This run uses the IHP SG13G2 PDK with a modified .lib file. The gates' delay, capacitance and power values were changed, so the results differ from those of the original IHP SG13G2. The other PDK files (.lef, .gds, wire RC) are unchanged.

`src/rtl/ycbcr_to_rgb_conv.sv`:
```
// BT.601 studio-range YCbCr to full-range RGB converter, 3-stage pipeline.
// Optional YCBCR_VALID_EN adds an in_valid/out_valid sideband aligned with the data.
module ycbcr_to_rgb_conv #(
  parameter int COEF_FRAC = 10,
  parameter int LATENCY   = 3
) (
  input  logic       clk,
  input  logic       rst,
  input  logic [7:0] y,
  input  logic [7:0] cb,
  input  logic [7:0] cr,
`ifdef YCBCR_VALID_EN
  input  logic       in_valid,
  output logic       out_valid,
`endif
  output logic [7:0] red,
  output logic [7:0] green,
  output logic [7:0] blue
);

  // 9-bit signed operand times (COEF_FRAC+3)-bit coefficient, three terms summed.
  localparam int SW = COEF_FRAC + 14;

  localparam int C_Y   = int'(1.164 * 2.0 ** COEF_FRAC);
  localparam int C_CRR = int'(1.596 * 2.0 ** COEF_FRAC);
  localparam int C_CRG = int'(0.813 * 2.0 ** COEF_FRAC);
  localparam int C_CBG = int'(0.392 * 2.0 ** COEF_FRAC);
  localparam int C_CBB = int'(2.017 * 2.0 ** COEF_FRAC);

  localparam logic signed [SW-1:0] RND  = SW'(2 ** (COEF_FRAC - 1));
  localparam logic signed [SW-1:0] MAXV = SW'(255);

  // Stage 1: offset-removed operands
  logic signed [8:0] y_o, cb_o, cr_o;

  always_ff @(posedge clk or negedge rst) begin
    if (!rst) begin
      y_o  <= '0;
      cb_o <= '0;
      cr_o <= '0;
    end else begin
      y_o  <= $signed({1'b0, y})  - 9'sd16;
      cb_o <= $signed({1'b0, cb}) - 9'sd128;
      cr_o <= $signed({1'b0, cr}) - 9'sd128;
    end
  end

  // Stage 2: products and per-channel sums
  logic signed [SW-1:0] p_y, p_crr, p_crg, p_cbg, p_cbb;
  logic signed [SW-1:0] r_sum, g_sum, b_sum;

  assign p_y   = SW'(y_o)  * SW'(C_Y);
  assign p_crr = SW'(cr_o) * SW'(C_CRR);
  assign p_crg = SW'(cr_o) * SW'(C_CRG);
  assign p_cbg = SW'(cb_o) * SW'(C_CBG);
  assign p_cbb = SW'(cb_o) * SW'(C_CBB);

  always_ff @(posedge clk or negedge rst) begin
    if (!rst) begin
      r_sum <= '0;
      g_sum <= '0;
      b_sum <= '0;
    end else begin
      r_sum <= p_y + p_crr;
      g_sum <= p_y - p_crg - p_cbg;
      b_sum <= p_y + p_cbb;
    end
  end

  // Round half up, drop fraction, clamp to 0..255
  function automatic logic [7:0] sat(input logic signed [SW-1:0] v);
    logic signed [SW-1:0] s;
    s = (v + RND) >>> COEF_FRAC;
    if (s < 0)         return 8'd0;
    else if (s > MAXV) return 8'd255;
    else               return s[7:0];
  endfunction

  // Stage 3: registered outputs
  always_ff @(posedge clk or negedge rst) begin
    if (!rst) begin
      red   <= '0;
      green <= '0;
      blue  <= '0;
    end else begin
      red   <= sat(r_sum);
      green <= sat(g_sum);
      blue  <= sat(b_sum);
    end
  end

`ifdef YCBCR_VALID_EN
  // No back-pressure: out_valid simply qualifies red/green/blue on the same cycle.
  logic [2:0] vld_sr;

  always_ff @(posedge clk or negedge rst) begin
    if (!rst) vld_sr <= '0;
    else      vld_sr <= {vld_sr[1:0], in_valid};
  end

  assign out_valid = vld_sr[2];
`endif

endmodule

```
`config.mk`:
```
export PLATFORM = ihp-sg13g2
export DESIGN_NAME = ycbcr_to_rgb_conv
export DESIGN_NICKNAME = d
export VERILOG_FILES = /design/src/rtl/ycbcr_to_rgb_conv.sv
export SDC_FILE = /design/constraint.sdc
export NUM_CORES = 1
export LEC_CHECK = 0
export ABC_CLOCK_PERIOD_IN_PS = 5700
export BUFFER_PORTS_ARGS = -buffer_cell sg13g2_buf_4
export CORE_MARGIN = 20
export CORE_UTILIZATION = 35
export CTS_CLUSTER_DIAMETER = 150
export DETAILED_ROUTE_END_ITERATION = 8
export LIB_FILES = /design/modified/sg13g2_stdcell_typ_1p20V_25C.lib
export MAX_ROUTING_LAYER = Metal4
export SYNTH_ARGS = -nofsm -noshare
export SYNTH_HDL_FRONTEND = slang
export SYNTH_SLANG_ARGS = --single-unit
```
`constraint.sdc`:
```
create_clock -name clk -period 5.7 [get_ports clk]
set_clock_uncertainty 0.2 [all_clocks]
set_input_delay 0.855 -clock clk [delete_from_list [all_inputs] [get_ports clk]]
set_output_delay 0.855 -clock clk [all_outputs]
set_load 0.02 [all_outputs]
```
`ihp-sg13g2_excerpts/config.mk`:
```
# Some lines of ihp-sg13g2/config.mk
# A value set with ?= is a default, which the design's own settings replace.
export DONT_USE_CELLS += \
sg13g2_lgcp_1 \
sg13g2_sighold \
sg13g2_slgcp_1 \
sg13g2_dfrbp_2
export IO_PLACER_V ?= Metal2
export IO_PLACER_H ?= Metal3
export CORE_MARGIN ?= 17.5
export PLACE_DENSITY ?= 0.65
export MIN_ROUTING_LAYER    ?= Metal2
export MAX_ROUTING_LAYER    ?= Metal5
```
`ihp-sg13g2_excerpts/tech.lef`:
```
# Some lines of ihp-sg13g2/lef/sg13g2_tech.lef
LAYER Metal2
  TYPE ROUTING ;
  DIRECTION VERTICAL ;
  PITCH 0.48 ;
  WIDTH 0.20 ;
END Metal2
LAYER Metal3
  TYPE ROUTING ;
  DIRECTION HORIZONTAL ;
  PITCH 0.42 ;
  WIDTH 0.20 ;
END Metal3
LAYER Metal4
  TYPE ROUTING ;
  DIRECTION VERTICAL ;
  PITCH 0.48 ;
  WIDTH 0.20 ;
END Metal4
LAYER Metal5
  TYPE ROUTING ;
  DIRECTION HORIZONTAL ;
  PITCH 0.42 ;
  WIDTH 0.20 ;
END Metal5
# Some lines of ihp-sg13g2/lef/sg13g2_stdcell.lef
SITE CoreSite
  CLASS CORE ;
  SIZE 0.48 BY 3.78 ;
END CoreSite
```
`ihp-sg13g2_excerpts/setRC.tcl`:
```
# Some lines of ihp-sg13g2/setRC.tcl
# kohm/um and pF/um, for estimates until the routed wires are extracted.
set_layer_rc -layer Metal2 -resistance 2.53519E-03 -capacitance 1.69121E-04
set_layer_rc -layer Metal3 -resistance 1.54329E-03 -capacitance 1.82832E-04
set_layer_rc -layer Metal4 -resistance 6.31424E-04 -capacitance 1.66454E-04
set_layer_rc -layer Metal5 -resistance 6.84051E-04 -capacitance 8.57431E-05
set_wire_rc -signal -resistance 2.07259E-03 -capacitance 1.73072E-04
set_wire_rc -clock -resistance 2.48603E-03 -capacitance 1.44812E-04
```
`ihp-sg13g2_excerpts/modified/cells.lib`:
```
/* modified .lib: these are not the original PDK's values */
/* An excerpt, not the whole library; the values are the modified ones that the flow read. It holds,
   for a selection of cell families, the type with the most total area after synthesis of the first
   run. It also covers part of the worst setup path after layout of the first run. Some of that
   path's arcs have their delay table, with only the index points near the path's slews and loads.
   Of an arc's conditions, only those that set its delay on the path are kept. Further tables are
   examples, with their first few index points only. Everything else is left out. */
/* /design/modified/sg13g2_stdcell_typ_1p20V_25C.lib (modified) */
library (sg13g2_stdcell_typ_1p20V_25C) {
  delay_model : table_lookup;
  capacitive_load_unit (1,pf);
  leakage_power_unit : "1pW";
  time_unit : "1ns";
  voltage_unit : "1V";
  nom_voltage : 1.2;
  power_lut_template (POWER_7x7ds1) {
    variable_1 : input_transition_time;
    variable_2 : total_output_net_capacitance;
  }
  lu_table_template (TIMING_DELAY_7x7ds1) {
    variable_1 : input_net_transition;
    variable_2 : total_output_net_capacitance;
  }
  power_lut_template (passive_POWER_7x1ds1) {
    variable_1 : input_transition_time;
  }
  cell (sg13g2_a21oi_1) {
    area : 9.072;
    cell_leakage_power : 42.3565;
    pin (Y) {
      direction : "output";
      function : "!((A1*A2)+B1)";
    }
    pin (A1) {
      direction : "input";
      capacitance : 0.00334545;
    }
    pin (A2) {
      direction : "input";
      capacitance : 0.00338493;
    }
    pin (B1) {
      direction : "input";
      capacitance : 0.0031949;
    }
  }
  cell (sg13g2_a22oi_1) {
    area : 10.8486;
    pin (Y) {
      direction : "output";
      function : "!((A1*A2)+(B1*B2))";
      timing () {
        related_pin : "A2";
        timing_sense : negative_unate;
        timing_type : combinational;
        when : "(A1 * B1)";
        cell_rise (TIMING_DELAY_7x7ds1) {
          index_1 ("0.0186, 0.0966, 0.174");
          index_2 ("0.001, 0.0234");
          values ( \
            "0.0742836, 0.232526", \
            "0.110639, 0.273401", \
            "0.133398, 0.307713" \
          );
        }
      }
    }
    pin (A1) {
      direction : "input";
      capacitance : 0.00344501;
    }
    pin (A2) {
      direction : "input";
      capacitance : 0.00343622;
    }
    pin (B1) {
      direction : "input";
      capacitance : 0.00337204;
    }
    pin (B2) {
      direction : "input";
      capacitance : 0.00334708;
    }
  }
  cell (sg13g2_and2_1) {
    area : 9.072;
    cell_leakage_power : 55.044;
    pin (X) {
      direction : "output";
      function : "(A*B)";
      timing () {
        related_pin : "A";
        timing_sense : positive_unate;
        timing_type : combinational;
        cell_rise (TIMING_DELAY_7x7ds1) {
          index_1 ("0.0186, 0.0966, 0.174");
          index_2 ("0.001, 0.0234, 0.039");
          values ( \
            "0.052375, 0.106715, 0.14124", \
            "0.0778049, 0.132914, 0.167379", \
            "0.0944927, 0.150254, 0.184898" \
          );
        }
      }
    }
    pin (A) {
      direction : "input";
      capacitance : 0.00249171;
    }
    pin (B) {
      direction : "input";
      capacitance : 0.0024854;
    }
  }
  cell (sg13g2_buf_1) {
    area : 7.2576;
    cell_leakage_power : 52.9522;
    pin (X) {
      direction : "output";
      function : "A";
      timing () {
        related_pin : "A";
        timing_sense : positive_unate;
        timing_type : combinational;
        cell_rise (TIMING_DELAY_7x7ds1) {
          index_1 ("0.0186, 0.0966, 0.174");
          index_2 ("0.001, 0.0234, 0.039, 0.0648");
          values ( \
            "0.0437368, 0.101477, 0.139824, 0.203121", \
            "0.0730174, 0.131321, 0.16973, 0.232927", \
            "0.0913334, 0.150286, 0.188622, 0.251926" \
          );
        }
      }
    }
    pin (A) {
      direction : "input";
      capacitance : 0.00235393;
    }
  }
  cell (sg13g2_dfrbpq_1) {
    area : 48.9888;
    cell_leakage_power : 234.837;
    pin (Q) {
      direction : "output";
      function : "IQ";
      timing () {
        related_pin : "CLK";
        timing_sense : non_unate;
        timing_type : rising_edge;
        cell_rise (TIMING_DELAY_7x7ds1) {
          index_1 ("0.0186, 0.0966, 0.174");
          index_2 ("0.001, 0.0234, 0.039");
          values ( \
            "0.182885, 0.259221, 0.3099", \
            "0.226843, 0.303851, 0.354667", \
            "0.256876, 0.333742, 0.384545" \
          );
        }
      }
    }
    pin (CLK) {
      direction : "input";
      capacitance : 0.00293586;
      internal_power () {
        rise_power (passive_POWER_7x1ds1) {
          index_1 ("0.0186, 0.0966");
          values ( \
            "0.0108259, 0.0104473" \
          );
        }
      }
    }
    pin (D) {
      direction : "input";
      capacitance : 0.0015048;
    }
    pin (RESET_B) {
      direction : "input";
      capacitance : 0.00539186;
    }
    ff (IQ,IQN) {
      clear : "RESET_B'";
      clocked_on : "CLK";
      next_state : "D";
    }
  }
  cell (sg13g2_inv_1) {
    area : 5.4432;
    cell_leakage_power : 28.3514;
    pin (Y) {
      direction : "output";
      function : "!(A)";
      timing () {
        related_pin : "A";
        timing_sense : negative_unate;
        timing_type : combinational;
        cell_rise (TIMING_DELAY_7x7ds1) {
          index_1 ("0.0186, 0.0966");
          index_2 ("0.001, 0.0234, 0.039");
          values ( \
            "0.0152179, 0.0628237, 0.0948214", \
            "0.0294767, 0.0942605, 0.127533" \
          );
        }
      }
    }
    pin (A) {
      direction : "input";
      capacitance : 0.00283878;
    }
  }
  cell (sg13g2_mux2_1) {
    area : 18.144;
    cell_leakage_power : 98.5356;
    pin (X) {
      direction : "output";
      function : "(!S*A0)+(S*A1)";
      timing () {
        related_pin : "A1";
        timing_sense : positive_unate;
        timing_type : combinational;
        cell_fall (TIMING_DELAY_7x7ds1) {
          index_1 ("0.0186, 0.0966, 0.174");
          index_2 ("0.001, 0.0234");
          values ( \
            "0.0940837, 0.166615", \
            "0.124815, 0.198304", \
            "0.148118, 0.223668" \
          );
        }
      }
    }
    pin (A0) {
      direction : "input";
      capacitance : 0.00311422;
    }
    pin (A1) {
      direction : "input";
      capacitance : 0.00323076;
    }
    pin (S) {
      direction : "input";
      capacitance : 0.00565635;
    }
  }
  cell (sg13g2_nand2_1) {
    area : 7.2576;
    cell_leakage_power : 52.8096;
    pin (Y) {
      direction : "output";
      function : "!(A*B)";
      timing () {
        related_pin : "A";
        timing_sense : negative_unate;
        timing_type : combinational;
        cell_rise (TIMING_DELAY_7x7ds1) {
          index_1 ("0.0186, 0.0966");
          index_2 ("0.001, 0.0234, 0.039");
          values ( \
            "0.0288519, 0.110313, 0.165222", \
            "0.0555061, 0.164482, 0.22135" \
          );
        }
      }
    }
    pin (A) {
      direction : "input";
      capacitance : 0.00259734;
    }
    pin (B) {
      direction : "input";
      capacitance : 0.00268031;
    }
  }
  cell (sg13g2_nor2_1) {
    area : 7.2576;
    cell_leakage_power : 58.0465;
    pin (Y) {
      direction : "output";
      function : "!(A+B)";
    }
    pin (A) {
      direction : "input";
      capacitance : 0.00304068;
    }
    pin (B) {
      direction : "input";
      capacitance : 0.00291906;
    }
  }
  cell (sg13g2_nor4_1) {
    area : 10.8864;
    pin (Y) {
      direction : "output";
      function : "!(A+B+C+D)";
      timing () {
        related_pin : "A";
        timing_sense : negative_unate;
        timing_type : combinational;
        cell_rise (TIMING_DELAY_7x7ds1) {
          index_1 ("0.0966, 0.174");
          index_2 ("0.001, 0.0234, 0.039");
          values ( \
            "0.17504, 0.506755, 0.734706", \
            "0.195935, 0.530698, 0.759101" \
          );
        }
      }
    }
    pin (A) {
      direction : "input";
      capacitance : 0.00298675;
    }
    pin (B) {
      direction : "input";
      capacitance : 0.003003;
    }
    pin (C) {
      direction : "input";
      capacitance : 0.00297233;
    }
    pin (D) {
      direction : "input";
      capacitance : 0.00283259;
    }
  }
  cell (sg13g2_o21ai_1) {
    area : 9.072;
    cell_leakage_power : 97.5128;
    pin (Y) {
      direction : "output";
      function : "!((A1+A2)*B1)";
      timing () {
        related_pin : "A2";
        timing_sense : negative_unate;
        timing_type : combinational;
        cell_rise (TIMING_DELAY_7x7ds1) {
          index_1 ("0.0186, 0.0966, 0.174, 0.3294");
          index_2 ("0.001, 0.0234");
          values ( \
            "0.0543899, 0.201219", \
            "0.0817446, 0.234353", \
            "0.100944, 0.266719", \
            "0.128643, 0.326888" \
          );
        }
      }
      internal_power () {
        related_pin : "B1";
        rise_power (POWER_7x7ds1) {
          index_1 ("0.0186, 0.0966");
          index_2 ("0.001, 0.0234, 0.039");
          values ( \
            "0.00226124, 0.00294696, 0.00293678", \
            "0.00205646, 0.00263182, 0.00268385" \
          );
        }
      }
    }
    pin (A1) {
      direction : "input";
      capacitance : 0.00428187;
    }
    pin (A2) {
      direction : "input";
      capacitance : 0.00424256;
    }
    pin (B1) {
      direction : "input";
      capacitance : 0.00407623;
    }
  }
  cell (sg13g2_or2_1) {
    area : 9.072;
    cell_leakage_power : 56.2985;
    pin (X) {
      direction : "output";
      function : "(A+B)";
      timing () {
        related_pin : "B";
        timing_sense : positive_unate;
        timing_type : combinational;
        cell_fall (TIMING_DELAY_7x7ds1) {
          index_1 ("0.0186, 0.0966, 0.174");
          index_2 ("0.001, 0.0234");
          values ( \
            "0.108381, 0.190002", \
            "0.148651, 0.231362", \
            "0.177213, 0.261833" \
          );
        }
      }
    }
    pin (A) {
      direction : "input";
      capacitance : 0.0029625;
    }
    pin (B) {
      direction : "input";
      capacitance : 0.00275654;
    }
  }
  cell (sg13g2_xnor2_1) {
    area : 14.5152;
    cell_leakage_power : 79.8545;
    pin (Y) {
      direction : "output";
      function : "!(A^B)";
      timing () {
        related_pin : "B";
        timing_sense : positive_unate;
        timing_type : combinational;
        when : "A";
        cell_rise (TIMING_DELAY_7x7ds1) {
          index_1 ("0.0966, 0.174, 0.3294");
          index_2 ("0.001, 0.0234, 0.039");
          values ( \
            "0.116384, 0.195648, 0.245767", \
            "0.141148, 0.221449, 0.271808", \
            "0.176126, 0.259324, 0.30944" \
          );
        }
      }
      timing () {
        related_pin : "B";
        timing_sense : non_unate;
        timing_type : combinational;
        cell_rise (TIMING_DELAY_7x7ds1) {
          index_1 ("0.0966, 0.174, 0.3294");
          index_2 ("0.001, 0.0234");
          values ( \
            "0.0875094, 0.250819", \
            "0.108097, 0.290577", \
            "0.135961, 0.360178" \
          );
        }
      }
      internal_power () {
        related_pin : "B";
        rise_power (POWER_7x7ds1) {
          index_1 ("0.0186, 0.0966, 0.174");
          index_2 ("0.001, 0.0234");
          values ( \
            "0.0128865, 0.012833", \
            "0.0123403, 0.0125957", \
            "0.0123493, 0.0126183" \
          );
        }
      }
    }
    pin (A) {
      direction : "input";
      capacitance : 0.0047223;
    }
    pin (B) {
      direction : "input";
      capacitance : 0.00427418;
    }
  }
}
```
(results with the modified .lib)
# == After elaboration in Yosys (flattened, before gate mapping) ==
# Index checks and enable logic that the tools add are counted.
# word_totals
reg_bits,119
in_bits,26
output_inout_bits,24
elab_cells,36
# op_classes
addsub,10
multipliers,5
n_lt_le_gt_ge,6
n_mux,6
# op_table
cell,n
$add 23x11->24 const B,2
$mux 8,6
$mul 9x11->20 const B,2
$gt 14x9->1 const B,2
$lt 14x1->1 const B,2
$add 21x22->23,1
$add 22x11->23 const B,1
$sub 22x19->23,1
$add 21x21->22,1
$mul 9x13->22 const B,1
$sub 21x20->22,1
$mul 9x10->19 const B,1
$mul 9x9->18 const B,1
$sub 8x8->9 const B,2
$gt 13x9->1 const B,1
$lt 13x1->1 const B,1
$sub 8x5->9 const B,1

# == Depth between registers and ports, before layout ==
# Gate-level depths: netlist of the first run.
# depth
depth_word,4
ltp_mapped,26
mapped_depth_nobuf,19

# == Least setup slack after synthesis of the first run ==
# Ideal clock, no wire load.
# synth_timing
path_type,register to register
start,register y_o[1]
end,register g_sum[21]
setup_time_ns,0.170
arrival_time_ns,3.326
required_time_ns,5.330
slack_ns,2.004
path_stages_with_launch,23
synth_period_minus_slack_ns,3.696
path_cell_list,dfrbpq_1 > buf_8 > buf_8 > nor4_1 > nor4_1 > a221oi_1 > buf_2 > buf_2 > nor4_1 > or2_1 > or3_1 > a221oi_1 > xnor2_1 > xnor2_1 > mux2_2 > or3_2 > o21ai_1 > a22oi_1 > a21oi_2 > o21ai_1 > a21oi_2 > o21ai_1 > a221oi_1
# synth_via
elab_chain_len,3
# synth_lines
item,line,text
"start, declared",34,"logic signed [8:0] y_o, cb_o, cr_o;"
"start signal, assigned",42,"y_o <= $signed({1'b0, y}) - 9'sd16;"
$mul 9x9->18,52,assign p_y = SW'(y_o) * SW'(C_Y);
$sub 21x20->22,65,g_sum <= p_y - p_crg - p_cbg;
$sub 22x19->23,65,
"end signal, assigned",65,
"end, declared",50,"logic signed [SW-1:0] r_sum, g_sum, b_sum;"
# No other way between the ends.

# == Worst setup path after layout of the first run ==
# layout_timing
start,register y_o[1]
end,register g_sum[18]
# The elaborated chain is that of the path after synthesis.

# == Cells and area after synthesis of the first run, for the excerpt's cell types ==
# synth_cells_by_type
lib_cell,n,area_um2
dfrbpq_1,83,4066.1
xnor2_1,231,3353.0
o21ai_1,173,1569.5
a21oi_1,151,1369.9
nand2_1,174,1262.8
nor2_1,168,1219.3
buf_1,132,958.0
a22oi_1,57,618.4
and2_1,43,390.1
or2_1,40,362.9
inv_1,64,348.4
mux2_1,19,344.7
nor4_1,14,152.4
other types (26),466,5557.5
total,1815,21572.9

# == Worst setup path after layout of the first run, arc by arc ==
# Extracted parasitics: loads include the wires, and delays are computed at the effective capacitance, not at the whole load.
# layout_path_start
path_type,register to register
launch_clock_arrival_ns,0.2601
# layout_path_arcs
lib_cell,pins,edges,wire_delay_in_ns,input_transition_ns,load_cap_pF,cell_delay_ns,out_arrival_ns
dfrbpq_1,CLK to Q,rise to rise,0.0000,0.0264,0.0255,0.2703,0.5304
buf_1,A to X,rise to rise,0.0002,0.1277,0.0325,0.1611,0.6917
buf_1,A to X,rise to rise,0.0004,0.1219,0.0228,0.1359,0.8280
buf_1,A to X,rise to rise,0.0003,0.0884,0.0555,0.2054,1.0338
xnor2_1,B to Y,rise to rise,0.0005,0.2028,0.0055,0.1640,1.1982
xnor2_1,B to Y,rise to rise,0.0000,0.1181,0.0136,0.1877,1.3860
xnor2_1,A to Y,rise to rise,0.0003,0.1696,0.0354,0.3646,1.7509
xnor2_1,A to Y,rise to rise,0.0004,0.3699,0.0228,0.3486,2.0999
mux2_1,S to X,rise to rise,0.0004,0.2862,0.0141,0.1979,2.2982
a221oi_1,A1 to Y,rise to fall,0.0002,0.0708,0.0076,0.1281,2.4265
nor4_1,A to Y,fall to rise,0.0001,0.1445,0.0091,0.3081,2.7347
a221oi_1,A2 to Y,rise to fall,0.0001,0.2568,0.0093,0.2147,2.9495
mux2_1,A1 to X,fall to fall,0.0001,0.1507,0.0174,0.1959,3.1455
or2_1,B to X,fall to fall,0.0002,0.0777,0.0187,0.2039,3.3496
or2_1,A to X,fall to fall,0.0001,0.0956,0.0046,0.1667,3.5164
a22oi_1,A2 to Y,fall to rise,0.0000,0.0483,0.0095,0.1488,3.6652
o21ai_1,A2 to Y,rise to fall,0.0001,0.1428,0.0221,0.1660,3.8313
a22oi_1,B2 to Y,fall to rise,0.0007,0.1473,0.0090,0.1719,4.0039
a21oi_2,A1 to Y,rise to fall,0.0001,0.1440,0.0107,0.1213,4.1253
o21ai_1,A2 to Y,fall to rise,0.0001,0.0830,0.0164,0.1812,4.3066
a21oi_2,A2 to Y,rise to fall,0.0001,0.1796,0.0205,0.1687,4.4754
o21ai_1,A2 to Y,fall to rise,0.0002,0.1107,0.0116,0.1588,4.6344
xnor2_1,A to Y,rise to rise,0.0001,0.1452,0.0022,0.1404,4.7749
# layout_path_end
arrival_time_ns,4.7750
required_time_ns,5.6102
slack_ns,0.8353

(results with the modified .lib)
==> impl_metrics.json, run 1 <==
{
  "status": "finished with violations",
  "violations": "fanout limit",
  "hp-class": "reg -> reg",
  "cpPeakStageDelay_ns": 0.36,
  "fin_nets": 1849,
  "ys_types": 39,
  "initial_core_util_pct": 36.0,
  "cts_num_sinks": 83,
  "cts_hold_buf": 0,
  "synthesis.area_sq_um": 21600,
  "cts_resized": 0,
  "setup_ws_ns": 0.835,
  "place_inst": 1804,
  "rsz0062_at_grt": "false",
  "rows": 64,
  "ant_nets": 0,
  "critPathArrivalTime_ns": 4.77,
  "ys_seq_area_share_pct": 18.8,
  "port_buffers": 49,
  "dp_worst_setup_slack_ns": 0.868,
  "synth_top_cell_by_area": "dfrbpq_1",
  "layout_common_cells": "231 x xnor2_1, 174 x nand2_1, 173 x o21ai_1",
  "worstPathRequired_ns": 5.61,
  "crit_slowest_cell": "xnor2_1",
  "topRoutingLayerUsed": "Metal4",
  "ir_worst_vdd_mv": 7.78,
  "num_vias": 12300,
  "finalCritPeriodShare_pct": 85.3,
  "firstDrtPassIters": 5,
  "post-route-min-period_ns": 4.86,
  "critPathLaunch": "y_o[1]",
  "fmax_mhz": 206,
  "grt_pass1_vias": 11700,
  "cts_buffer_depth": 2,
  "timing.hold.ws_ns": 0.102,
  "ctsRootBufferMaster": "buf_8",
  "grt_first_pass_wirelength_um": 75000,
  "crit_type": "reg -> reg",
  "worstPathCellList": "buf_1, buf_1, buf_1, xnor2_1, xnor2_1, xnor2_1, xnor2_1, mux2_1, a221oi_1, nor4_1, a221oi_1, mux2_1, or2_1, or2_1, a22oi_1, o21ai_1, a22oi_1, a21oi_2, o21ai_1, a21oi_2, o21ai_1, xnor2_1",
  "clk_pin_slew_ns": 0.03,
  "die-area_sq_um": 83100,
  "cp-end-kind": "register",
  "rr_startpoint": "y_o[1]",
  "layout_commonest_cell": "xnor2_1",
  "grt_usage_pct": 10.2,
  "ys_ff_latch": 83,
  "fin_util_pct": 37.3,
  "drv_fanout": 1,
  "diodes": 0,
  "cts_tree": "built",
  "slew_headroom_pct": 76.8,
  "coreArea_sq_um": 59900,
  "fin_cells": 1834,
  "avgSynthCellArea_sq_um": 11.9,
  "grt-ovfl-total": 0,
  "netlist_instances": 1815,
  "ios": 50,
  "wl_per_cell_um": 25.9,
  "antenna_found_initial": 0,
  "final_max_slew_viol_count": 0,
  "synth_fp_nets": 1841,
  "power_density_nw_per_um2": 233,
  "ys.flop_type": "dfrbpq_1",
  "drive_above_1_share_pct": 4.91,
  "total_power_mw": 5.21,
  "syn2layout_area_growth_pct": 3.57,
  "metal4WireLength_um": 2700,
  "cp_max_fo": 8,
  "timing.final.hold_violations": 0,
  "via_per_inst": 6.68,
  "dp_hpwl_um": 39000,
  "synth_area_leaders": "dfrbpq_1 19%, xnor2_1 16%, o21ai_1 7.3%",
  "worstMarginPinSlew_ns": 0.581,
  "cap_violations": 0,
  "cts_buffers": 17,
  "cts_max_level": 4,
  "drc": 0,
  "synth_top_area_share_pct": 18.8,
  "grt_max_degree": 17,
  "dieHeight_um": 288,
  "critPathLaunchType": "register",
  "tap-cell-count": 0,
  "place_congestion": 0.628,
  "die_w_um": 288,
  "synth_warnings": 1,
  "setup_viol": 0,
  "initialDrtViolationCount": 778,
  "fin_setup_tns_ns": 0,
  "final_area_sq_um": 22300,
  "hp-start": "r_sum[20]",
  "p_leak_nw": 1280,
  "wl_metal2_um": 22900,
  "path_common_cell": "xnor2_1",
  "clk_latency_ns": 0.26,
  "drt-total-wl_um": 47600,
  "postCtsSetupRepairBufs": 0,
  "routed-wl-metal3_um": 22000,
  "placed_area_sq_um": 21500
}
[synth_stat cells (all sizes together) (20+ instances only)]
library cell	number
xnor2	231
buf	191
nand2	177
o21ai	173
nor2	171
a21oi	158
dfrbpq	83
xor2	72
inv	64
a22oi	57
nand2b	52
nand3	50
a21o	48
a221oi	46
and2	43
or2	41
nor3	38
nor2b	34
mux2	20
[cell type report]
cell class	count	area, sq um
inverter	64	348
clock buffer	17	749
clock inverter	13	70.8
timing repair buffer	180	1660
fill	3954	37600
sequential	83	4070
multi-input combinational	1477	15400
[sequential cells by signal, summed over array words and instances (netlist names)]
register and cells:
b_sum 12, blue 8, cb_o 8, cr_o 8, g_sum 11, green 8
r_sum 11, red 8, y_o 9
[critical path: cells and delay by family (launching register included)]
family	cells	cell delay (ns)
compound gates	9	1.46
xor+xnor	5	1.20
buf+inv	3	0.51
flops	1	0.27
mux	2	0.40
simple gates	3	0.68
[worst paths after layout]
check | to | slack (ns) | cells past startpoint
max | g_sum[18] | 0.84 | 22
min | red[7] | 0.10 | 1
max reg2reg | g_sum[18] | 0.84 | 22
min reg2reg | red[7] | 0.10 | 1
max in group asynchronous | r_sum[12] | 3.77 | 5
min in group asynchronous | cb_o[4] | 0.60 | 1
[layer usage]
metal	track usage, %	up-vias
Metal2	17.7	5617
Metal3	12.2	448
Metal5	-	-
Metal1	-	6186
Metal4	0.231	0
[cell families (layout without fill, tap and decap cells)]
logic type	count (synthesis)	after routing	synth area share [%]
mux	20	20	1.69
xor+xnor	303	303	20.4
flops	83	83	18.8
simple gates	672	672	26.6
compound gates	482	482	22.9
buf+inv	255	274	9.55
[report_power, final]
| group | internal, mW | total (mW) | switching, mW |
|---|---|---|---|
| Sequential | 1.14 | 1.21 | 0.0650 |
| Combinational | 1.66 | 3.24 | 1.58 |
| Clock | 0.540 | 0.757 | 0.216 |
Power figures use the tool's default switching activity.
==> inputs of run 2 (changes only) <==
ABC_CLOCK_PERIOD_IN_PS = 4100   (was 5700)
clock period = 4.1 ns   (was 5.7 ns; I/O delays follow)
(results with the modified .lib)
==> run 2 against run 1 <==
  * The run still ends with fanout limit unresolved
  * Combinational power up 56%
  * Cell area up 8.2%
  * Sequential cell count unchanged
  * Cell count up 11%
  * Power up 49%
  * Maximum frequency up 24%
  * Critical path depth down 2
  * Core utilization up 3.1 points
  * Count of clock-buffer cells in the layout unchanged
  * Non-clock buffer count up 207
  * Setup slack worse by 0.67 ns
  * Critical endpoint unchanged
  * Largest power group unchanged
==> impl_metrics.json, run 2 (synthesis results as in run 1) <==
{
  "regArea_sq_um": 4080,
  "die-area_sq_um": 83100,
  "cts_num_sinks": 83,
  "finalCritPeriodShare_pct": 95.9,
  "gr-usage-metal2_pct": 18.5,
  "grt_first_pass_wirelength_um": 76400,
  "rows": 64,
  "rr_startpoint": "y_o[4]",
  "multiInputGateArea_sq_um": 15600,
  "crit_end": "g_sum[18]",
  "die_w_um": 288,
  "port_buffers": 49,
  "layout_common_cells": "292 x buf_1, 231 x xnor2_1, 173 x o21ai_1",
  "cts_max_level": 4,
  "hp-class": "reg -> reg",
  "critPathLaunch": "y_o[4]",
  "timing.hold.ws_ns": 0.107,
  "busiest_layer": "Metal2",
  "fmax_mhz": 254,
  "syn2layout_area_growth_pct": 12.1,
  "hp-start": "r_sum[20]",
  "reg2reg_slack_ns": 0.17,
  "grt_use_metal4_pct": 0.277,
  "grt_usage_pct": 10.4,
  "critPathArrivalTime_ns": 3.85,
  "wl_per_cell_um": 24.7,
  "largest_reg_flops": 12,
  "regMostFlops": "b_sum",
  "cts_buffer_depth": 2,
  "cts_tree": "built",
  "drv_fanout": 1,
  "reg2reg_depth": 20,
  "coreArea_sq_um": 59900,
  "place_congestion": 0.635,
  "final_max_slew_viol_count": 0,
  "reg2reg_to": "g_sum[18]",
  "dieHeight_um": 288,
  "grt_util_metal3_pct": 12.1,
  "initialDrtViolationCount": 871,
  "worstMarginPinSlew_ns": 0.487,
  "crit_type": "reg -> reg",
  "num-fill-cells": 3902,
  "via_per_inst": 6.35,
  "fin_nets": 2056,
  "dp_hpwl_um": 40400,
  "violations": "fanout limit",
  "ctsRootBufferMaster": "buf_8",
  "critPathLaunchType": "register",
  "fin_util_pct": 40.4,
  "cts_buffers": 17,
  "cp_max_fo": 7,
  "timing.final.hold_violations": 0,
  "grt-ovfl-total": 0,
  "drive_above_1_share_pct": 8.57,
  "layout_commonest_cell": "buf_1",
  "grt_max_degree": 17,
  "p_leak_nw": 1230,
  "setup_viol": 0,
  "power_density_nw_per_um2": 322,
  "ir_worst_vdd_mv": 8.26,
  "status": "finished with violations",
  "cp-end-kind": "register",
  "cap_violations": 0,
  "ios": 50,
  "num_vias": 13000,
  "ant_nets": 0,
  "slew_headroom_pct": 80.6,
  "diodes": 0,
  "rsz0062_at_grt": "true",
  "reg_top3": "b_sum (12), g_sum (11), r_sum (11)",
  "clk_pin_slew_ns": 0.03,
  "antenna_found_initial": 0,
  "worstPathRequired_ns": 4.02,
  "clk_latency_ns": 0.27,
  "firstDrtPassIters": 4,
  "grt_pass1_vias": 12100,
  "drc": 0,
  "initial_core_util_pct": 36.0,
  "drt-total-wl_um": 50400,
  "post-route-min-period_ns": 3.93,
  "tap-cell-count": 0
}
run 2: how the worst min path moves through the flow:
stage | end | cells past startpoint | slack, ns
finish | red[7] | 1 | 0.11
global placement | red[7] | 1 | 0.11
detailed placement | red[7] | 1 | 0.11
floorplan | red[7] | 1 | 0.07
CTS | red[7] | 1 | 0.11
global route | red[7] | 1 | 0.14
run 2: report_power, final:
group	total (mW)	switching [mW]	internal (mW)
sequential	1.68	0.0896	1.59
combinational	5.04	2.37	2.67
clock	1.06	0.308	0.751
run 2: repair_timing:
item | 4_1_cts | 5_1_grt
pin swaps | 3 | 90
hold buffers | 0 | 0
endpoints found under the setup margin | 3 | 16
gates resized for setup | 1 | 52
setup buffers | 7 | 90
run 2: layer usage:
layer,part of all wire [%],wire (um)
Metal5,0,0
Metal4,5.9,2980
Metal3,44,22000
Metal2,50,25400
run 2: final cells by class:
| class | instances | share of cell area (%) |
|---|---|---|
| Multi-Input combinational cell | 1477 | 64.7 |
| Sequential cell | 83 | 16.9 |
| Timing Repair Buffer | 387 | 13.6 |
| Clock buffer | 17 | 3.10 |
| Inverter | 64 | 1.45 |
| Clock inverter | 13 | 0.293 |
run 2: critical path, stage by stage, from the launching register on:
cell and delay, ns:
dfrbpq_1 0.25, buf_2 0.12, xnor2_1 0.14, xnor2_1 0.17
xor2_1 0.20, xor2_1 0.17, buf_2 0.11, nor3_2 0.07
nor3_2 0.23, xnor2_1 0.25, buf_1 0.20, xnor2_1 0.11
a221oi_1 0.33, or3_2 0.25, a21oi_2 0.10, nor3_1 0.20
a21oi_2 0.09, o21ai_1 0.16, a21oi_2 0.15, o21ai_1 0.15
xnor2_1 0.13
run 2: stage by stage:
stage / instance area (sq um) / TNS (ns) / cells / total power [mW] / worst slack (ns)
final: 24200 / 0 / 2041 / 7.78 / 0.169
after global routing: 24200 / -0.379 / 2041 / 8.29 / -0.117
after CTS: 23300 / 0 / 1951 / 7.48 / 0.00531
after detailed placement: 22400 / -0.198 / 1914 / 6.33 / -0.0715
after global placement: 22400 / 0 / 1914 / 6.24 / 0.0226
after floorplan: 21600 / 0 / 1815 / 5.45 / 0.404
==> inputs of run 3 (changes only) <==
RECOVER_POWER = 25   (was default)
REMOVE_ABC_BUFFERS = 1   (was default)
(results with the modified .lib)
==> run 3 against run 2 <==
  * The flow still finishes with violations (fanout limit)
  * Setup slack got worse by 0.064 ns
  * Critical path type unchanged
  * Via count grew 3.8%
  * Critical endpoint unchanged
  * Cell area increased by 1.7%
  * Power rose by 2.4%
==> impl_metrics.json, run 3 (synthesis results as in run 1) <==
{
  "coreArea_sq_um": 59900,
  "cts_tree": "built",
  "crit_slowest_cell": "nand4_1",
  "setup_viol": 0,
  "dieHeight_um": 288,
  "layout_common_cells": "306 x buf_1, 231 x xnor2_1, 173 x o21ai_1",
  "metal4WireLength_um": 4160,
  "total_power_mw": 7.96,
  "initial_core_util_pct": 36.0,
  "pwr-share-seq_pct": 21.2,
  "ctsRootBufferMaster": "buf_8",
  "port_buffers": 49,
  "clock_power_share_pct": 13.3,
  "num_vias": 13500,
  "place_congestion": 0.648,
  "fmax_mhz": 250,
  "cpPeakStageDelay_ns": 0.25,
  "placed_area_sq_um": 22500,
  "fin_nets": 2099,
  "path_common_cell": "buf_1",
  "finalCritPeriodShare_pct": 97.4,
  "crit_type": "reg -> reg",
  "antenna_found_initial": 0,
  "post-route-min-period_ns": 3.99,
  "layout_commonest_cell": "buf_1",
  "power_density_nw_per_um2": 324,
  "largest_reg_flops": 12,
  "routed-wl-metal3_um": 23100,
  "p_leak_nw": 1220,
  "worstMarginPinSlew_ns": 0.498,
  "cp-end-kind": "register",
  "timing.final.hold_violations": 0,
  "clk_pin_slew_ns": 0.03,
  "final_max_slew_viol_count": 0,
  "wl_per_cell_um": 25.2,
  "ir_worst_vdd_mv": 22.1,
  "hp-class": "reg -> reg",
  "cap_violations": 0,
  "num-fill-cells": 3866,
  "cts_num_sinks": 83,
  "tap-cell-count": 0,
  "regMostFlops": "b_sum",
  "rsz0062_at_grt": "true",
  "fin_setup_tns_ns": 0,
  "critPathArrivalTime_ns": 3.91,
  "firstDrtPassIters": 6,
  "cp.buffers_inverters": 10,
  "reg_top3": "b_sum (12), g_sum (11), r_sum (11)",
  "regArea_sq_um": 4090,
  "initialDrtViolationCount": 814,
  "drt-total-wl_um": 52600,
  "cts_max_level": 4,
  "cts_buffer_depth": 2,
  "ant_nets": 0,
  "diodes": 0,
  "status": "finished with violations",
  "cp_max_fo": 8,
  "clk_latency_ns": 0.28,
  "fin_util_pct": 41.0,
  "wl_metal2_um": 25300,
  "cts_buffers": 17,
  "slew_headroom_pct": 80.2,
  "syn2layout_area_growth_pct": 14.0,
  "grt_usage_pct": 10.8,
  "rows": 64,
  "final_area_sq_um": 24600,
  "grt_max_degree": 17,
  "drc": 0,
  "ios": 50,
  "cp_top_family": "compound AO/OA/AOI/OAI gates",
  "violations": "fanout limit",
  "worstPathRequired_ns": 4.01,
  "die-area_sq_um": 83100,
  "die_w_um": 288,
  "power.net_switching_mw": 2.83,
  "p_comb_share_pct": 65.6,
  "p_int_mw": 5.13,
  "grt_first_pass_wirelength_um": 78700,
  "switching_share_pct": 35.6,
  "drv_fanout": 1,
  "critPathLaunchType": "register",
  "grt-ovfl-total": 0,
  "timing.hold.ws_ns": 0.101,
  "drive_above_1_share_pct": 9.79,
  "grt_pass1_vias": 12400,
  "multiInputGateArea_sq_um": 15700,
  "dp_hpwl_um": 42400,
  "cts_hold_buf": 0,
  "via_per_inst": 6.45
}
## run 3: final timing paths
kind,start,endpoint,slack [ns],cells after the start
setup / recovery,y_o[4],g_sum[18],0.11,28
hold / removal,r_sum[20],red[7],0.10,1
setup reg to reg,y_o[4],g_sum[18],0.11,28
hold reg to reg,r_sum[20],red[7],0.10,1
max in group asynchronous,rst,green[1],2.43,5
min in group asynchronous,rst,red[5],0.43,1
## run 3: what timing repair did
item,CTS,global route
gates resized for setup,6,84
endpoints found under the setup margin,4,15
setup buffers,8,111
pin swaps,8,104
## run 3: power groups by stage
stage	Sequential [mW]	Clock (mW)	Combinational (mW)
after global placement	1.68	0	4.66
final	1.68	1.06	5.22
after global routing	1.70	1.13	5.65
after CTS	1.68	1.08	4.82
after detailed placement	1.69	0	4.74
after floorplan	1.76	0	3.47
## run 3: stage by stage
| stage | setup WS (ns) | cells |
|---|---|---|
| 6_report | 0.106 | 2084 |
| 5_1_grt | -0.0837 | 2084 |
| 4_1_cts | 0.000555 | 1973 |
| 3_5_place_dp | -0.106 | 1935 |
| 3_3_place_gp | 0.0294 | 1935 |
| 2_1_floorplan | -0.563 | 1624 |
## run 3: metal layers
layer,GRT usage [%],vias up,part of all wire (%)
Metal5,-,-,0
Metal4,0.544,0,7.9
Metal3,12.7,645,44
Metal2,18.8,6123,48
Metal1,-,6683,-
## run 3: cell type report
type,instances,area share [%]
multi-input cells,1477,63.7
repair buffers,430,14.9
clock inverters,13,0.288
flip-flops and latches,83,16.6
clock buffers,17,3.05
inverters,64,1.42
## run 3: worst reg2reg max path, delay by kind of cell, from the launching register on
family          cells  stage delay, ns
compound gates      9            1.13
simple gates        7            1.13
flops               1            0.23
buf+inv            10            0.95
xor+xnor            2            0.23
